This run uses the ASAP7 PDK with modified .lib files. The gates' delay, capacitance and power values were changed, so the results differ from those of the original ASAP7. The other PDK files (.lef, .gds, wire RC) are unchanged.

<file path="config.mk">
export PLATFORM = asap7
export DESIGN_NAME = sample_fifo
export DESIGN_NICKNAME = d
export VERILOG_FILES = /design/src/rtl/fm_radio_pkg.sv /design/src/rtl/sample_fifo_mem.sv /design/src/rtl/sample_fifo.sv
export SDC_FILE = /design/constraint.sdc
export NUM_CORES = 1
export LEC_CHECK = 0
export ABC_AREA = 0
export BC_NLDM_LIB_FILES = /design/modified/asap7sc7p5t_AO_RVT_FF_nldm_211120.lib /design/modified/asap7sc7p5t_INVBUF_RVT_FF_nldm_220122.lib /design/modified/asap7sc7p5t_OA_RVT_FF_nldm_211120.lib /design/modified/asap7sc7p5t_SIMPLE_RVT_FF_nldm_211120.lib /design/modified/asap7sc7p5t_SEQ_RVT_FF_nldm_220123.lib
export BUFFER_PORTS_ARGS = -buffer_cell BUFx2_ASAP7_75t_R
export CORE_UTILIZATION = 60
export CORNER = BC
export CTS_CLUSTER_SIZE = 8
export DETAILED_ROUTE_END_ITERATION = 10
export PLACE_DENSITY = 0.79
export RECOVER_POWER = 25
export SLEW_MARGIN = 5
export SYNTH_ARGS = -nofsm -noshare
export SYNTH_HDL_FRONTEND = slang
export SYNTH_SLANG_ARGS = --single-unit
</file>
<file path="constraint.sdc">
# times in ps, capacitances in fF
create_clock -name clock -period 710 [get_ports clock]
set_input_delay 35.5 -clock clock [delete_from_list [all_inputs] [get_ports clock]]
set_output_delay 35.5 -clock clock [all_outputs]
set_load 0.5 [all_outputs]
</file>
<file path="src/rtl/fm_radio_pkg.sv">
// Shared FM radio definitions: default sample width and the FIFO occupancy state.
package fm_radio_pkg;

    localparam int DATA_SIZE_DEFAULT = 32;

    typedef enum logic {
        EMPTY_ST  = 1'b0,
        ACTIVE_ST = 1'b1
    } occ_state_t;

endpackage

</file>
<file path="src/rtl/sample_fifo_mem.sv">
// Sample storage: one registered write port and one asynchronous read port.
module sample_fifo_mem #(
    parameter int DATA_SIZE  = 32,
    parameter int FIFO_DEPTH = 16,
    parameter int ADDR_SIZE  = $clog2(FIFO_DEPTH)
) (
    input  logic                 clock,
    input  logic                 wr_en,
    input  logic [ADDR_SIZE-1:0] wr_addr,
    input  logic [DATA_SIZE-1:0] wr_data,
    input  logic [ADDR_SIZE-1:0] rd_addr,
    output logic [DATA_SIZE-1:0] rd_data
);

    logic [DATA_SIZE-1:0] mem [FIFO_DEPTH];

    // Contents are never reset; the pointers alone decide which entries are valid.
    always_ff @(posedge clock) begin
        if (wr_en) begin
            mem[wr_addr] <= wr_data;
        end
    end

    assign rd_data = mem[rd_addr];

endmodule

</file>
<file path="src/rtl/sample_fifo.sv">
// First-word-fall-through sample FIFO with sticky overflow/underflow flags.
module sample_fifo
    import fm_radio_pkg::*;
#(
    parameter int DATA_SIZE  = DATA_SIZE_DEFAULT,
    parameter int FIFO_DEPTH = 16
) (
    input  logic                          clock,
    input  logic                          reset,
    input  logic                          wr_en,
    input  logic [DATA_SIZE-1:0]          din,
    output logic                          full,
    input  logic                          rd_en,
    output logic [DATA_SIZE-1:0]          dout,
    output logic                          empty,
    output logic [$clog2(FIFO_DEPTH):0]   count,
    output logic                          overflow,
    output logic                          underflow
);

    localparam int AW = $clog2(FIFO_DEPTH);
    localparam logic [AW:0] ONE_ENTRY = 1;

    logic [AW:0] wr_ptr;
    logic [AW:0] rd_ptr;
    occ_state_t  state;
    occ_state_t  state_next;
    logic        wr_accept;
    logic        rd_accept;

    // The extra pointer MSB separates a full ring from an empty one.
    assign full  = (wr_ptr[AW-1:0] == rd_ptr[AW-1:0]) && (wr_ptr[AW] != rd_ptr[AW]);
    assign empty = (state == EMPTY_ST);
    assign count = wr_ptr - rd_ptr;

    assign wr_accept = wr_en && !full;
    assign rd_accept = rd_en && !empty;

    always_ff @(posedge clock or negedge reset) begin
        if (!reset) begin
            wr_ptr    <= '0;
            rd_ptr    <= '0;
            overflow  <= 1'b0;
            underflow <= 1'b0;
            state     <= EMPTY_ST;
        end else begin
            if (wr_accept) begin
                wr_ptr <= wr_ptr + ONE_ENTRY;
            end
            if (rd_accept) begin
                rd_ptr <= rd_ptr + ONE_ENTRY;
            end
            if (wr_en && full) begin
                overflow <= 1'b1;
            end
            if (rd_en && empty) begin
                underflow <= 1'b1;
            end
            state <= state_next;
        end
    end

    always_comb begin
        state_next = state;
        unique case (state)
            EMPTY_ST: begin
                if (wr_accept) begin
                    state_next = ACTIVE_ST;
                end
            end
            ACTIVE_ST: begin
                if (rd_accept && !wr_accept && (count == ONE_ENTRY)) begin
                    state_next = EMPTY_ST;
                end
            end
            default: state_next = EMPTY_ST;
        endcase
    end

    sample_fifo_mem #(
        .DATA_SIZE  (DATA_SIZE),
        .FIFO_DEPTH (FIFO_DEPTH),
        .ADDR_SIZE  (AW)
    ) u_mem (
        .clock   (clock),
        .wr_en   (wr_accept && reset),
        .wr_addr (wr_ptr[AW-1:0]),
        .wr_data (din),
        .rd_addr (rd_ptr[AW-1:0]),
        .rd_data (dout)
    );

endmodule

</file>
<file path="asap7_excerpts/config.mk">
# Some lines of asap7/config.mk
# The design's config.mk overrides what is set with ?=.
export DONT_USE_CELLS          = *x1p*_ASAP7* *xp*_ASAP7*
export DONT_USE_CELLS          += SDF* ICG*
export MIN_ROUTING_LAYER       ?= M2
export MIN_CLK_ROUTING_LAYER   ?= M4
export MAX_ROUTING_LAYER       ?= M7
</file>
<file path="asap7_excerpts/tech.lef">
# Some lines of asap7/lef/asap7_tech_1x_201209.lef
LAYER M2
  TYPE ROUTING ;
  DIRECTION HORIZONTAL ;
  WIDTH 0.018 ;
  PITCH 0.045 0.036 ;
END M2
LAYER M3
  TYPE ROUTING ;
  DIRECTION VERTICAL ;
  PITCH 0.036 ;
  WIDTH 0.018 ;
END M3
LAYER M4
  TYPE ROUTING ;
  DIRECTION HORIZONTAL ;
  PITCH 0.048 ;
  WIDTH 0.024 ;
END M4
LAYER M5
  TYPE ROUTING ;
  DIRECTION VERTICAL ;
  PITCH 0.048 ;
  WIDTH 0.024 ;
END M5
LAYER M6
  TYPE ROUTING ;
  DIRECTION HORIZONTAL ;
  PITCH 0.064 ;
  WIDTH 0.032 ;
END M6
LAYER M7
  TYPE ROUTING ;
  DIRECTION VERTICAL ;
  PITCH 0.064 ;
  WIDTH 0.032 ;
  TYPE ROUTING ;
  DIRECTION VERTICAL ;
END M7
# Some lines of asap7/lef/asap7sc7p5t_28_R_1x_220121a.lef
SITE asap7sc7p5t
  CLASS CORE ;
  SIZE 0.054 BY 0.270 ;
END asap7sc7p5t
</file>
<file path="asap7_excerpts/setRC.tcl">
# Some lines of asap7/setRC.tcl
# kohm/um and fF/um, for estimates until the routed wires are extracted.
set_layer_rc -layer M2 -resistance 4.62311E-02 -capacitance 1.84542E-01
set_layer_rc -layer M3 -resistance 3.63251E-02 -capacitance 1.53955E-01
set_layer_rc -layer M4 -resistance 2.03083E-02 -capacitance 1.89434E-01
set_layer_rc -layer M5 -resistance 1.93005E-02 -capacitance 1.71593E-01
set_layer_rc -layer M6 -resistance 1.18619E-02 -capacitance 1.76146E-01
set_layer_rc -layer M7 -resistance 1.25311E-02 -capacitance 1.47030E-01
set_wire_rc -signal -resistance 3.23151E-02 -capacitance 1.73323E-01
set_wire_rc -clock -resistance 5.13971E-02 -capacitance 1.44549E-01
</file>
<file path="asap7_excerpts/modified/cells.lib">
/* modified .lib (not the original values) */
/* An excerpt, not the whole library; the values are the modified ones that the flow read. It holds,
   for a selection of cell families, the type with the most instances after synthesis of the first
   run. Some cells of the worst setup path after synthesis of the first run are included. Delay
   tables are given for some arcs of that path, cut to the rows and columns near its slews and
   loads. Of an arc's conditions, only those that set its delay on the path are kept. The other
   tables are samples, cut to their first index points. All files have the units and conditions of
   the first. Everything else is left out. */
/* /design/modified/asap7sc7p5t_AO_RVT_FF_nldm_211120.lib (modified) */
library (asap7sc7p5t_AO_RVT_FF_nldm_211120) {
  delay_model : table_lookup;
  capacitive_load_unit (1,ff);
  leakage_power_unit : "1pW";
  time_unit : "1ps";
  voltage_unit : "1V";
  input_threshold_pct_fall : 50;
  input_threshold_pct_rise : 50;
  nom_voltage : 0.77;
  output_threshold_pct_fall : 50;
  output_threshold_pct_rise : 50;
  slew_lower_threshold_pct_fall : 10;
  slew_lower_threshold_pct_rise : 10;
  slew_upper_threshold_pct_fall : 90;
  slew_upper_threshold_pct_rise : 90;
  lu_table_template (delay_template_7x7_x1) {
    variable_1 : input_net_transition;
    variable_2 : total_output_net_capacitance;
  }
  power_lut_template (power_template_7x7_x1) {
    variable_1 : input_transition_time;
    variable_2 : total_output_net_capacitance;
  }
  cell (AO21x1_ASAP7_75t_R) {
    area : 0.08748;
    leakage_power () {
      value : 59.0509;
    }
    pin (Y) {
      direction : output;
      function : "(A1 * A2) + (B)";
      internal_power () {
        related_pin : "B";
        when : "(!A1 * !A2)";
        rise_power (power_template_7x7_x1) {
          index_1 ("5, 10");
          index_2 ("0.72, 1.44");
          values ( \
            "0.113352, 0.118685", \
            "0.10791, 0.112298" \
          );
        }
      }
    }
    pin (A1) {
      direction : input;
      capacitance : 0.502206;
    }
    pin (A2) {
      direction : input;
      capacitance : 0.51368;
    }
    pin (B) {
      direction : input;
      capacitance : 0.513915;
    }
  }
  cell (AO221x1_ASAP7_75t_R) {
    area : 0.1458;
    pin (Y) {
      direction : output;
      function : "(A1 * A2) + (B1 * B2) + (C)";
      timing () {
        related_pin : "C";
        timing_sense : positive_unate;
        timing_type : combinational;
        when : "(A1 * !A2 * B1 * !B2)";
        cell_fall (delay_template_7x7_x1) {
          index_1 ("5, 10, 20");
          index_2 ("0.72, 1.44");
          values ( \
            "15.5241, 17.4227", \
            "16.3563, 18.2618", \
            "18.0309, 19.931" \
          );
        }
      }
    }
    pin (A1) {
      direction : input;
      capacitance : 0.424762;
    }
    pin (A2) {
      direction : input;
      capacitance : 0.397072;
    }
    pin (B1) {
      direction : input;
      capacitance : 0.462052;
    }
    pin (B2) {
      direction : input;
      capacitance : 0.435445;
    }
    pin (C) {
      direction : input;
      capacitance : 0.432874;
    }
  }
}
/* /design/modified/asap7sc7p5t_INVBUF_RVT_FF_nldm_220122.lib (modified) */
library (asap7sc7p5t_INVBUF_RVT_FF_nldm_211120) {
  lu_table_template (delay_template_7x7_x1) {
    variable_1 : input_net_transition;
    variable_2 : total_output_net_capacitance;
  }
  cell (BUFx2_ASAP7_75t_R) {
    area : 0.0729;
    leakage_power () {
      value : 73.9318;
    }
    pin (Y) {
      direction : output;
      function : "A";
      timing () {
        related_pin : "A";
        timing_sense : positive_unate;
        timing_type : combinational;
        cell_fall (delay_template_7x7_x1) {
          index_1 ("10, 20, 40");
          index_2 ("2.88, 5.76, 11.52");
          values ( \
            "19.1421, 23.3447, 31.048", \
            "22.6211, 26.8268, 34.4833", \
            "28.0423, 32.3914, 40.1484" \
          );
        }
      }
    }
    pin (A) {
      direction : input;
      capacitance : 0.577042;
    }
  }
  cell (INVx1_ASAP7_75t_R) {
    area : 0.04374;
    leakage_power () {
      value : 27.3976;
    }
    pin (Y) {
      direction : output;
      function : "!A";
      timing () {
        related_pin : "A";
        timing_sense : negative_unate;
        timing_type : combinational;
        cell_fall (delay_template_7x7_x1) {
          index_1 ("20, 40");
          index_2 ("2.88, 5.76");
          values ( \
            "10.9128, 16.1494", \
            "14.2077, 20.7099" \
          );
        }
      }
    }
    pin (A) {
      direction : input;
      capacitance : 0.629019;
    }
  }
}
/* /design/modified/asap7sc7p5t_OA_RVT_FF_nldm_211120.lib (modified) */
library (asap7sc7p5t_OA_RVT_FF_nldm_211120) {
  lu_table_template (delay_template_7x7_x1) {
    variable_1 : input_net_transition;
    variable_2 : total_output_net_capacitance;
  }
  cell (OA211x2_ASAP7_75t_R) {
    area : 0.11664;
    leakage_power () {
      value : 101.08;
    }
    pin (Y) {
      direction : output;
      function : "(A1 * B * C) + (A2 * B * C)";
      timing () {
        related_pin : "A1";
        timing_sense : positive_unate;
        timing_type : combinational;
        cell_rise (delay_template_7x7_x1) {
          index_1 ("5, 10, 20");
          index_2 ("1.44, 2.88, 5.76");
          values ( \
            "16.068, 18.4621, 22.4163", \
            "17.2463, 19.561, 23.5342", \
            "19.515, 21.8859, 25.8442" \
          );
        }
      }
    }
    pin (A1) {
      direction : input;
      capacitance : 0.541166;
    }
    pin (A2) {
      direction : input;
      capacitance : 0.570419;
    }
    pin (B) {
      direction : input;
      capacitance : 0.437017;
    }
    pin (C) {
      direction : input;
      capacitance : 0.447261;
    }
  }
}
/* /design/modified/asap7sc7p5t_SIMPLE_RVT_FF_nldm_211120.lib (modified) */
library (asap7sc7p5t_SIMPLE_RVT_FF_nldm_250407) {
  lu_table_template (delay_template_7x7) {
    variable_1 : input_net_transition;
    variable_2 : total_output_net_capacitance;
  }
  power_lut_template (power_template_7x7) {
    variable_1 : input_transition_time;
    variable_2 : total_output_net_capacitance;
  }
  cell (AND2x2_ASAP7_75t_R) {
    area : 0.08748;
    cell_leakage_power : 57.5754;
    leakage_power () {
      value : 57.5754;
    }
    pin (Y) {
      direction : output;
      function : "(A * B)";
      timing () {
        related_pin : "A";
        timing_sense : positive_unate;
        timing_type : combinational;
        cell_fall (delay_template_7x7) {
          index_1 ("10, 20, 40");
          index_2 ("1.44, 2.88");
          values ( \
            "15.3355, 17.4339", \
            "18.4286, 20.528", \
            "23.3259, 25.5179" \
          );
        }
      }
    }
    pin (A) {
      direction : input;
      capacitance : 0.599459;
    }
    pin (B) {
      direction : input;
      capacitance : 0.611632;
    }
  }
  cell (FAx1_ASAP7_75t_R) {
    area : 0.20412;
    cell_leakage_power : 93.0752;
    leakage_power () {
      value : 93.0752;
    }
    pin (CON) {
      direction : output;
      function : "(!A * !B) + (!A * !CI) + (!B * !CI)";
      timing () {
        related_pin : "CI";
        timing_sense : negative_unate;
        timing_type : combinational;
        when : "(!A * B)";
        cell_rise (delay_template_7x7) {
          index_1 ("5, 10");
          index_2 ("1.44, 2.88, 5.76");
          values ( \
            "23.432, 33.6531, 53.8156", \
            "25.3901, 35.6847, 55.9115" \
          );
        }
      }
    }
    pin (SN) {
      direction : output;
      function : "(A * B * !CI) + (A * !B * CI) + (!A * B * CI) + (!A * !B * !CI)";
    }
    pin (A) {
      direction : input;
      capacitance : 1.57333;
    }
    pin (B) {
      direction : input;
      capacitance : 1.72632;
    }
    pin (CI) {
      direction : input;
      capacitance : 1.27149;
    }
  }
  cell (NAND2x1_ASAP7_75t_R) {
    area : 0.08748;
    cell_leakage_power : 42.3532;
    leakage_power () {
      value : 42.3532;
    }
    pin (Y) {
      direction : output;
      function : "(!A) + (!B)";
      timing () {
        related_pin : "A";
        timing_sense : negative_unate;
        timing_type : combinational;
        cell_rise (delay_template_7x7) {
          index_1 ("5, 10");
          index_2 ("0.72, 1.44, 2.88");
          values ( \
            "5.66111, 7.12276, 9.96399", \
            "6.85761, 8.32799, 11.1886" \
          );
        }
      }
    }
    pin (A) {
      direction : input;
      capacitance : 1.04661;
    }
    pin (B) {
      direction : input;
      capacitance : 1.04813;
    }
  }
  cell (NOR2x1_ASAP7_75t_R) {
    area : 0.08748;
    cell_leakage_power : 44.038;
    leakage_power () {
      value : 44.038;
    }
    pin (Y) {
      direction : output;
      function : "(!A * !B)";
      timing () {
        related_pin : "A";
        timing_sense : negative_unate;
        timing_type : combinational;
        cell_rise (delay_template_7x7) {
          index_1 ("5, 10, 20");
          index_2 ("0.72, 1.44");
          values ( \
            "5.07968, 6.49394", \
            "5.9921, 7.4515", \
            "7.16759, 8.9076" \
          );
        }
      }
      internal_power () {
        related_pin : "B";
        rise_power (power_template_7x7) {
          index_1 ("5, 10, 20");
          index_2 ("0.72, 1.44, 2.88");
          values ( \
            "0.361322, 0.369672, 0.376388", \
            "0.352038, 0.358963, 0.368088", \
            "0.350397, 0.353911, 0.359731" \
          );
        }
      }
    }
    pin (A) {
      direction : input;
      capacitance : 1.23107;
    }
    pin (B) {
      direction : input;
      capacitance : 1.24773;
    }
  }
  cell (OR3x1_ASAP7_75t_R) {
    area : 0.08748;
    cell_leakage_power : 34.2191;
    leakage_power () {
      value : 34.2191;
    }
    pin (Y) {
      direction : output;
      function : "(A) + (B) + (C)";
    }
    pin (A) {
      direction : input;
      capacitance : 0.699454;
    }
    pin (B) {
      direction : input;
      capacitance : 0.65611;
    }
    pin (C) {
      direction : input;
      capacitance : 0.691507;
    }
  }
  cell (OR4x1_ASAP7_75t_R) {
    area : 0.10206;
    pin (Y) {
      direction : output;
      function : "(A) + (B) + (C) + (D)";
      timing () {
        related_pin : "D";
        timing_sense : positive_unate;
        timing_type : combinational;
        cell_fall (delay_template_7x7) {
          index_1 ("5, 10");
          index_2 ("0.72, 1.44");
          values ( \
            "24.9679, 27.788", \
            "25.747, 28.565" \
          );
        }
      }
    }
    pin (A) {
      direction : input;
      capacitance : 0.702915;
    }
    pin (B) {
      direction : input;
      capacitance : 0.6566;
    }
    pin (C) {
      direction : input;
      capacitance : 0.655197;
    }
    pin (D) {
      direction : input;
      capacitance : 0.674574;
    }
  }
  cell (TIEHIx1_ASAP7_75t_R) {
    area : 0.04374;
    cell_leakage_power : 0.553501;
    leakage_power () {
      value : 0.553501;
    }
    pin (H) {
      direction : output;
      function : "1";
    }
  }
  cell (XNOR2x2_ASAP7_75t_R) {
    area : 0.16038;
    cell_leakage_power : 145.103;
    leakage_power () {
      value : 145.103;
    }
    pin (Y) {
      direction : output;
      function : "(A * B) + (!A * !B)";
      timing () {
        related_pin : "A";
        timing_sense : negative_unate;
        timing_type : combinational;
        when : "!B";
        cell_fall (delay_template_7x7) {
          index_1 ("40, 80, 160");
          index_2 ("1.44, 2.88");
          values ( \
            "32.1041, 34.7212", \
            "36.6438, 39.2554", \
            "42.6628, 45.2843" \
          );
        }
      }
    }
    pin (A) {
      direction : input;
      capacitance : 1.02813;
    }
    pin (B) {
      direction : input;
      capacitance : 0.963623;
    }
  }
}
/* /design/modified/asap7sc7p5t_SEQ_RVT_FF_nldm_220123.lib (modified) */
library (asap7sc7p5t_SEQ_RVT_FF_nldm_220123) {
  lu_table_template (delay_template_7x7) {
    variable_1 : input_net_transition;
    variable_2 : total_output_net_capacitance;
  }
  power_lut_template (passive_power_template_7x1) {
    variable_1 : input_transition_time;
  }
  cell (DFFASRHQNx1_ASAP7_75t_R) {
    area : 0.37908;
    pin (QN) {
      direction : output;
      function : "IQN";
      timing () {
        related_pin : "CLK";
        timing_sense : non_unate;
        timing_type : rising_edge;
        cell_rise (delay_template_7x7) {
          index_1 ("5, 10");
          index_2 ("0.72, 1.44, 2.88");
          values ( \
            "49.5048, 54.2376, 62.0492", \
            "51.5351, 56.2813, 64.0968" \
          );
        }
      }
    }
    pin (CLK) {
      direction : input;
      capacitance : 0.407553;
    }
    pin (D) {
      direction : input;
      capacitance : 0.504977;
    }
    pin (RESETN) {
      direction : input;
      capacitance : 0.650356;
    }
    pin (SETN) {
      direction : input;
      capacitance : 0.943213;
    }
    ff (IQN,IQNN) {
      clear : "!SETN";
      clocked_on : "CLK";
      next_state : "!D";
      preset : "!RESETN";
    }
  }
  cell (DFFHQNx1_ASAP7_75t_R) {
    area : 0.2916;
    leakage_power () {
      value : 93.4328;
    }
    pin (QN) {
      direction : output;
      function : "IQN";
    }
    pin (CLK) {
      direction : input;
      capacitance : 0.422828;
      internal_power () {
        when : "(!D * !QN)";
        fall_power (passive_power_template_7x1) {
          index_1 ("5, 10, 20");
          values ( \
            "0.569352, 0.564756, 0.560666" \
          );
        }
      }
    }
    pin (D) {
      direction : input;
      capacitance : 0.503293;
    }
    ff (IQN,IQNN) {
      clocked_on : "CLK";
      next_state : "!D";
    }
  }
}
</file>
The following results are with the modified .lib, not the original.
## Yosys cells after proc, flatten, opt, wreduce, memory -nomap -nowiden

Memory sizes are Yosys's and may differ from the RTL's.
Index checks and enable logic that the tools add are counted.

- Memories kept: 1
- Bits in registers: 13
- Bits in latches: 0
- Bits in writable memories: 512
- Memory bits (read-only): 0
- Word-level logic and storage cells: 28
- Input port bits: 36
- Output and inout port bits: 41

Memories:

| name | words | width | rd ports | clocked after Yosys merged registers in | wr ports | line | text |
|---|---|---|---|---|---|---|---|
| u_mem.mem | 16 | 32 | 1 | 0 | 1 | sample_fifo_mem.sv:15 | `logic [DATA_SIZE-1:0] mem [FIFO_DEPTH];` |

- Divide/modulo/power cells: 0
- Shifts and indexed selects: 0
- Muxes and demuxes: 5
- Magnitude comparators: 0
- $mul: 0
- Bitwise operators: 1
- Add/subtract/negate cells: 3
- Equality and inequality tests: 3
- Reduce and logical (&&, ||, !) cells: 10

Operator list:

| operator | count |
|---|---|
| adder 5 x 1 -> 5 bit (second input constant) | 2 |
| logical AND 1 bit | 8 |
| == test 5 x 1 -> 1 bit (second input constant) | 1 |
| subtractor 5 bit | 1 |
| == test 4 bit | 1 |
| 2-to-1 mux 1 bit | 4 |
| logical NOT 1 bit | 2 |
| case mux 1 bit (2 select lines) | 1 |
| != test 1 bit | 1 |
| NOT 1 bit | 1 |

## Logic depth before layout (Yosys ltp)

Gate-level depths: netlist of the first run.

- Depth after elaboration: 9
- Gate-level depth with buffers: 11
- Depth with buffers taken out: 8

## Cells and area by module

Synthesis of the first run repeated with hierarchy kept, for this count alone.

- Cell total of the unflattened synthesis: 2,758
- Area total of the unflattened synthesis: 355.737 um^2

By module, submodules not included:

| module | sequential area each (um^2) | area an instance (um^2) | cells an instance | times used |
|---|---|---|---|---|
| sample_fifo_mem | 149.299 | 342.965 | 2,673 | 1 |
| sample_fifo | 4.928 | 12.772 | 85 | 1 |

## Worst setup path before layout of the first run

Ideal clock, no wire load.

- Path kind: register to register
- From: register rd_ptr[0]
- To: register state
- Path slack: 402.5 ps
- Arrival: 301.1 ps
- Data required time: 703.6 ps
- Path buffers: 3
- Period minus slack after synthesis: 307.5 ps
- Setup time: 6.4 ps
- Stages on the path, launching flop included: 11
- Path through: DFFASRHQNx1 BUFx2 INVx1 BUFx2 BUFx2 AND2x2 FAx1 XNOR2x2 OR4x1 AO221x1 AO21x1

- Elaborated cells between the ends (all ways): 12
- Those cells by class: add/sub: 1; eq/ne: 2; mux: 3; reduce/logical: 6

RTL lines:

| item | line | text |
|---|---|---|
| from (decl) | sample_fifo.sv:25 | `logic [AW:0] rd_ptr;` |
| from (signal assigned) | sample_fifo.sv:51 | `rd_ptr <= rd_ptr + ONE_ENTRY;` |
| subtractor 5 bit | sample_fifo.sv:34 | `assign count = wr_ptr - rd_ptr;` |
| named net count[2] | sample_fifo.sv:16 | `output logic [$clog2(FIFO_DEPTH):0] count,` |
| == test 5 x 1 -> 1 bit | sample_fifo.sv:72 | `if (rd_accept && !wr_accept && (count == ONE_ENTRY)) begin` |
| logical AND 1 bit | sample_fifo.sv:72 |  |
| 2-to-1 mux 1 bit | sample_fifo.sv:72 |  |
| case mux 1 bit (2 select lines) | sample_fifo.sv:65 | `unique case (state)` |
| named net state_next | sample_fifo.sv:27 | `occ_state_t state_next;` |
| to (signal assigned) | sample_fifo.sv:59 | `state <= state_next;` |
| to (decl) | sample_fifo.sv:26 | `occ_state_t state;` |

The timed path passes the listed nets, and every way through them passes these cells.
A chain may end at the register's enable or synchronous reset.

## Final worst setup path of the first run

- From: register rd_ptr[0]
- To: output dout[2]

- Cells in the longest elaborated chain, start to end: 1

RTL lines:

| item | line | text |
|---|---|---|
| memory (16 x 32 bit) | - |  |
| to (decl) | sample_fifo.sv:14 | `output logic [DATA_SIZE-1:0] dout,` |

No other way between the ends.

## Cells and area after synthesis of the first run, for the excerpt's cell types

Cells by type:

| library cell | count | total area (um^2) |
|---|---|---|
| DFFHQNx1 | 512 | 149.299 |
| AO21x1 | 382 | 33.417 |
| NOR2x1 | 380 | 33.242 |
| NAND2x1 | 271 | 23.707 |
| INVx1 | 233 | 10.191 |
| OA211x2 | 225 | 26.244 |
| BUFx2 | 173 | 12.612 |
| OR3x1 | 79 | 6.911 |
| AND2x2 | 78 | 6.823 |
| DFFASRHQNx1 | 13 | 4.928 |
| XNOR2x2 | 10 | 1.604 |
| OR4x1 | 5 | 0.510 |
| AO221x1 | 2 | 0.292 |
| FAx1 | 1 | 0.204 |
| TIEHIx1 | 1 | 0.044 |
| other types (22) | 501 | 56.352 |
| total | 2,866 | 366.381 |

## Slew, load and delay along the worst setup path after synthesis of the first run

Ideal clock, no wire load.

- Path kind: register to register
- Clock arrival at the launching flip-flop: 0.0 ps

Arcs:

| library cell | pins | edge in and out | slew at the input (ps) | load capacitance (fF) | arc delay (ps) |
|---|---|---|---|---|---|
| DFFASRHQNx1 | CLK -> QN | rise -> rise | 0.0 | 2.71 | 59.1 |
| BUFx2 | A -> Y | rise -> rise | 35.3 | 5.82 | 29.4 |
| INVx1 | A -> Y | rise -> fall | 23.0 | 4.64 | 14.7 |
| BUFx2 | A -> Y | fall -> fall | 20.3 | 4.54 | 25.1 |
| BUFx2 | A -> Y | fall -> fall | 16.2 | 8.71 | 29.4 |
| AND2x2 | A -> Y | fall -> fall | 27.2 | 1.27 | 19.9 |
| FAx1 | CI -> CON | fall -> rise | 6.9 | 3.32 | 37.5 |
| XNOR2x2 | A -> Y | rise -> fall | 79.0 | 1.17 | 36.0 |
| OR4x1 | D -> Y | fall -> fall | 9.6 | 0.43 | 24.6 |
| AO221x1 | C -> Y | fall -> fall | 8.8 | 0.51 | 15.6 |
| AO21x1 | A2 -> Y | fall -> fall | 5.8 | 0.50 | 9.7 |

- Arrival: 301.1 ps
- Data required time: 703.6 ps
- Path slack: 402.5 ps

The following results are with the modified .lib, not the original.
==> impl_metrics.env, run 1 <==
export IMPL_status="finished, violations left"
export IMPL_failed_checks="max-capacitance violations, max-slew violations"
export IMPL_hold_depth=5
export IMPL_seq_area_um2=154.2
export IMPL_peakVddDrop_mv=5.257
export IMPL_yosysSeqAreaShare=0.4209
export IMPL_timing_fmax_mhz=1690
export IMPL_initialDrtViolationCount=546
export IMPL_synthCells=2866
export IMPL_power_leakage_uw=0.1763
export IMPL_firstDrtPassIters=4
export IMPL_fin_area_um2=388.1
export IMPL_drive_above_1_share=0.3107
export IMPL_crit_fanout=131
export IMPL_rsz0062_at_grt="false"
export IMPL_num_vias=25230
export IMPL_io_buffers=76
export IMPL_clockBufferDepth=3
export IMPL_cp_end_kind="output pin"
export IMPL_nFillCells=2892
export IMPL_crit_path_max_incr_delay_ps=89
export IMPL_wl_m2_mm=2.794
export IMPL_synth_warnings=1
export IMPL_crit_chain="BUFx2 > BUFx6f > BUFx3 > OA211x2 > OR3x1 > OA21x2 > AO21x1 > BUFx2"
export IMPL_multi_input_area_um2=175.5
export IMPL_r2r_setup_slack_ps=180
export IMPL_synth_cell_types=37
export IMPL_nNetsFinal=2947
export IMPL_cts_root_buf="BUFx8"
export IMPL_powerDensity_nw_per_um2=15540
export IMPL_intPower_uw=3901
export IMPL_cts_tree="done"
export IMPL_reg2regPathDepth=5
export IMPL_hpwlAfterDp_mm=4.213
export IMPL_criticalPathCategory="reg2out"
export IMPL_comb_power_share=0.425
export IMPL_finalHoldViolCount=0
export IMPL_maxSlewHeadroom=-0.1040
export IMPL_syn_area_um2=366.4
export IMPL_worst_ep_required_time_ps=675
export IMPL_fp_dieH_um=26.71
export IMPL_syn_area_per_cell_um2=0.1278
export IMPL_io_pins=77
export IMPL_synth_common_cells="DFFHQNx1 (512), AO21x1 (382), NOR2x1 (380)"
export IMPL_dieArea_um2=713.5
export IMPL_swShare=0.3531
export IMPL_holdWs_ps=4.871
export IMPL_drc=0
export IMPL_gr_total_overflow=0
export IMPL_initial_utilization=0.6043
export IMPL_synth_most_common_cell="DFFHQNx1"
export IMPL_syn_to_final_growth_pct=5.921
export IMPL_crit_top_cell="BUFx2"
export IMPL_worstMarginPinSlew_ps=353.3
export IMPL_p_switching_uw=2129
export IMPL_synth_top_cell_area_share=0.4075
export IMPL_min_path_type="in2reg"
export IMPL_antennaDiodeCount=0
export IMPL_power_frac_seq=0.357
export IMPL_drt_vias_per_instance=8.136
export IMPL_clkPwrFrac=0.218
export IMPL_place_area_um2=353.8
export IMPL_clk_latency_ps=85
export IMPL_fin_tns_setup_ps=0
export IMPL_gr_usage_all_layers=0.1334
export IMPL_slew_viol_final=254
export IMPL_cts_sinks=525
export IMPL_rows=91
export IMPL_cp_slowest_cell="BUFx3"
export IMPL_dr_wl_m3_mm=3.946
export IMPL_synth_flop_cell="DFFHQNx1"
export IMPL_cap_viol_max_count=5
export IMPL_grt_max_degree=135
export IMPL_wl_mm=7.948
export IMPL_h_tree_depth=3
export IMPL_m4_length_mm=1.019
export IMPL_arrival_ps=556
export IMPL_yosysTopAreaCell="DFFHQNx1"
export IMPL_core_um2=606.3
export IMPL_numCtsBuffers=75
export IMPL_grt_pass1_vias=22600
export IMPL_grt_pass1_wl_mm=12.10
export IMPL_fin_crit_sh=0.8333
export IMPL_routedWlPerCell_um=2.563
export IMPL_period_needed_ps=591.7
export IMPL_ant_nets=0
export IMPL_setup_violations=0
export IMPL_async_flop_share=0.02476
export IMPL_clkTransAtPathRegs_ps=9
export IMPL_start_kind="flip-flop"
export IMPL_fin_skew_ps=8.500
export IMPL_gp_congestion=0.5502
export IMPL_ys_top_cells_by_area="DFFHQNx1 (41%), AO21x1 (9.1%), NOR2x1 (9.1%)"
export IMPL_synth_seq_cells=525
export IMPL_dieWidth_um=26.71
cells by family (layout without fill, tap and decap cells):
| group | after synthesis | count (layout) | synth area share |
|---|---|---|---|
| AOI/OAI and AO/OA | 901 | 901 | 0.2476 |
| xor gates and xnor gates | 16 | 16 | 0.007163 |
| adders and majority gates | 1 | 1 | 0.0005571 |
| buffers and inverters | 499 | 540 | 0.09961 |
| DFF | 525 | 525 | 0.4209 |
| other | 1 | 13 | 0.0001194 |
| and+or+nand+nor | 923 | 923 | 0.2240 |
critical path: cells and delay by family, from the launching register on:
kind	cells	cell delay, ps
AOI/OAI and AO/OA	3	72
buffers and inverters	4	226
DFF	1	63
and+or+nand+nor	1	22
final timing paths:
path | endpoint | from
worst max-delay path | dout[2] | rd_ptr[0]
max in group asynchronous | wr_ptr[1] | reset
worst max register to register | u_mem.mem[5][9] | wr_ptr[1]
worst min register to register | u_mem.mem[15][21] | u_mem.mem[15][21]
worst min-delay path | u_mem.mem[13][13] | din[13]
min in group asynchronous | rd_ptr[2] | reset
metrics by stage:
| step | setup slack [ps] | power (µW) | utilization | std cells |
|---|---|---|---|---|
| 2_1_floorplan | 402.5 | 4329 | - | 2878 |
| 6_report | 118.3 | 6030 | 0.6400 | 3101 |
| 4_1_cts | 172.6 | 5982 | 0.6389 | 3095 |
| 3_5_place_dp | 255.8 | 4653 | 0.5835 | 2892 |
| 3_3_place_gp | 261.4 | 4615 | 0.5835 | 2892 |
| 5_1_grt | 118.0 | 6220 | 0.6400 | 3101 |
metal layers:
layer | vias to the layer above | GRT usage | share of wire
M6 | 0 | 0 | 0.00050
M4 | 202 | 0.03486 | 0.13
M2 | 13720 | 0.3119 | 0.35
M1 | 9525 | - | -
M3 | 1773 | 0.2782 | 0.50
M5 | 6 | 0.02377 | 0.023
M7 | - | 0 | 0
power groups by stage:
| stage | sequential, µW | combinational [µW] | clock [µW] |
|---|---|---|---|
| 4_1_cts | 2150 | 2520 | 1310 |
| 2_1_floorplan | 2120 | 2210 | 0 |
| 5_1_grt | 2180 | 2680 | 1350 |
| 6_report | 2150 | 2560 | 1310 |
| 3_5_place_dp | 2170 | 2480 | 0 |
| 3_3_place_gp | 2160 | 2450 | 0 |
flip-flops by register name, summed over array words and instances (netlist names):
name,count
rd_ptr,5
u_mem.mem,512
state,1
wr_ptr,5
overflow,1
underflow,1
area by class of cell:
| cell class | count | share of cell area |
|---|---|---|
| tap | 182 | 0.01368 |
| sequential | 525 | 0.3974 |
| timing repair buffer | 220 | 0.04429 |
| tie | 13 | 0.001465 |
| inverter | 234 | 0.02645 |
| clock buffer | 80 | 0.06083 |
| clock inverter | 6 | 0.003757 |
| multi-input combinational | 1841 | 0.4521 |
layout by cell type (no fill, tap or decap), drive strengths merged, types with 2 or more instances in the layout:
master and count:
OR3 79, AND2 78, AO21 551, AND3 41, TIEHI 13, OA211 225
NOR2 380, NAND2 271, INV 237, OR2 25, NAND3 4, DFFHQN 512
AO221 2, CKINVDC 3, XNOR2 11, DFFASRHQN 13, XOR2 5, BUF 300
AND4 39, OR4 5, OA21 81, OAI21 38
what timing repair did:
item | CTS | global route
setup buffers | 0 | 0
hold endpoints to repair | 535 | 3
hold buffers | 117 | 3
gates resized for setup | 0 | 0
Power figures use the tool's default switching activity.
==> run 2: changes to the inputs <==
- clock period: 710 -> 590 ps (I/O delays scaled with it)
The following results are with the modified .lib, not the original.
==> impl_metrics.env, run 2 (synthesis results as in run 1) <==
export IMPL_fin_tns_setup_ps=0
export IMPL_swShare=0.3531
export IMPL_top_regs="u_mem.mem (512), rd_ptr (5), wr_ptr (5)"
export IMPL_powerDensity_nw_per_um2=18610
export IMPL_cts_root_buf="BUFx8"
export IMPL_rows=91
export IMPL_status="finished, violations left"
export IMPL_initial_utilization=0.6043
export IMPL_gr_total_overflow=0
export IMPL_wl_mm=7.947
export IMPL_h_tree_depth=3
export IMPL_antennaDiodeCount=0
export IMPL_dieArea_um2=713.5
export IMPL_intPower_uw=4674
export IMPL_cp_end_kind="flip-flop"
export IMPL_dieWidth_um=26.71
export IMPL_grt_pass1_vias=22500
export IMPL_start_kind="flip-flop"
export IMPL_cts_sinks=525
export IMPL_grt_max_degree=135
export IMPL_numCtsBuffers=75
export IMPL_min_from="din[5]"
export IMPL_initialDrtViolationCount=453
export IMPL_fp_dieH_um=26.71
export IMPL_clkPwrFrac=0.214
export IMPL_fin_skew_ps=7.756
export IMPL_cts_tree="done"
export IMPL_crit_path_max_incr_delay_ps=104
export IMPL_clk_latency_ps=82
export IMPL_peakVddDrop_mv=6.175
export IMPL_period_needed_ps=526.7
export IMPL_drive_above_1_share=0.3147
export IMPL_p_switching_uw=2552
export IMPL_setup_violations=0
export IMPL_ant_nets=0
export IMPL_critPathTopFamily="simple AND/OR/NAND/NOR gates"
export IMPL_layout_commonest_cell="DFFHQNx1"
export IMPL_power_frac_seq=0.359
export IMPL_comb_power_share=0.427
export IMPL_cp_slowest_cell="AND3x1"
export IMPL_core_um2=606.3
export IMPL_power_leakage_uw=0.1764
export IMPL_grt_pass1_wl_mm=12.11
export IMPL_arrival_ps=591
export IMPL_maxSlewHeadroom=-0.1133
export IMPL_cts_setup_buffers=0
export IMPL_crit_fanout=37
export IMPL_cp_startpoint="wr_ptr[1]"
export IMPL_gp_congestion=0.5582
export IMPL_finalHoldViolCount=0
export IMPL_num_vias=25100
export IMPL_firstDrtPassIters=4
export IMPL_drt_vias_per_instance=8.065
export IMPL_r2r_start="wr_ptr[1]"
export IMPL_crit_chain="XOR2x1 > OR5x1 > BUFx2 > AND3x1 > BUFx6f > NOR2x1 > AO21x2"
export IMPL_timing_fmax_mhz=1899
export IMPL_dpl_cell_count=2895
export IMPL_syn_to_final_growth_pct=5.997
export IMPL_criticalPathCategory="reg2reg"
export IMPL_failed_checks="max-capacitance violations, max-slew violations"
export IMPL_hpwlAfterDp_mm=4.358
export IMPL_power_uw=7226
export IMPL_routedWlPerCell_um=2.554
export IMPL_gr_usage_all_layers=0.1329
export IMPL_nNetsFinal=2961
export IMPL_layout_common_cells="DFFHQNx1 (512), AO21x1 (382), NOR2x1 (380)"
export IMPL_final_cell_count_no_fill=3112
export IMPL_clockBufferDepth=3
export IMPL_rsz0062_at_grt="false"
export IMPL_worstMarginPinSlew_ps=356.3
export IMPL_min_path_type="in2reg"
export IMPL_cp_buffers_inverters=2
export IMPL_slew_viol_final=149
export IMPL_clkTransAtPathRegs_ps=9
export IMPL_io_buffers=76
export IMPL_top_register="u_mem.mem"
export IMPL_cap_viol_max_count=3
export IMPL_largest_reg_flops=512
export IMPL_fin_crit_sh=0.8928
export IMPL_worst_ep_required_time_ps=654
export IMPL_drc=0
export IMPL_io_pins=77
==> run 2: changes by cell type in the layout (fill, tap and decap cells not counted), moves of 2 or more <==
cell,before,now
BUFx3,12,14
BUFx6f,6,9
BUFx2,202,213
AND3x1,37,35
AND3x2,4,6
INVx13,2,0
==> run 2: power groups by stage <==
| stage | Combinational, µW | Clock (µW) | Sequential (µW) |
|---|---|---|---|
| finish | 3080 | 1550 | 2600 |
| global route | 3220 | 1600 | 2630 |
| CTS | 3050 | 1550 | 2590 |
| detailed placement | 2990 | 0 | 2610 |
| global placement | 2960 | 0 | 2600 |
| floorplan | 2660 | 0 | 2550 |
==> run 2: area by class of cell <==
type                       count  area [µm²]
fill                        2952       218.0
multi-input combinational   1841       175.5
sequential                   525       154.2
clock buffer                  80       23.61
timing repair buffer         234       18.17
inverter                     234       10.28
tap                          182       5.307
clock inverter                 3      0.6998
tie                           13      0.5686
==> run 2: path summary, 6_finish.rpt <==
kind | end | slack [ps] | cells after the start
min reg2reg | u_mem.mem[15][12] | 47 | 2
max reg2reg | u_mem.mem[5][3] | 63 | 7
max | u_mem.mem[5][3] | 63 | 7
min | u_mem.mem[13][5] | 5 | 5
min in group asynchronous | rd_ptr[4] | 6 | 5
max in group asynchronous | overflow | 564 | 5
==> run 2: routing by layer <==
layer	up-vias	global-route usage	wire length, µm
M6	0	0	5
M7	-	0	0
M1	9549	-	-
M3	1724	0.2786	3937
M5	2	0.02258	175
M4	185	0.02956	1015
M2	13640	0.3146	2813
==> run 2: what timing repair did <==
item | 4_1_cts | 5_1_grt
hold buffers | 131 | 2
gates resized for setup | 0 | 0
endpoints found under the setup margin | 0 | 0
hold endpoints to repair | 537 | 2
==> run 2: metrics by stage <==
step	utilization	cell area, µm²	setup slack [ps]	hold slack, ps
CTS	0.6402	388.1	96.63	0.01726
finish	0.6405	388.4	63.27	5.070
detailed placement	0.5843	354.3	143.0	29.58
global route	0.6405	388.4	54.89	0.6153
floorplan	-	366.9	282.5	6.849
global placement	0.5843	354.3	151.5	29.55
==> run 2: worst register-to-register path, stage delays in order (launching register included) <==
cell and delay (ps):
DFFASRHQNx1 103, XOR2x1 37, OR5x1 101, BUFx2 75, AND3x1 107, BUFx6f 59, NOR2x1 17, AO21x2 9
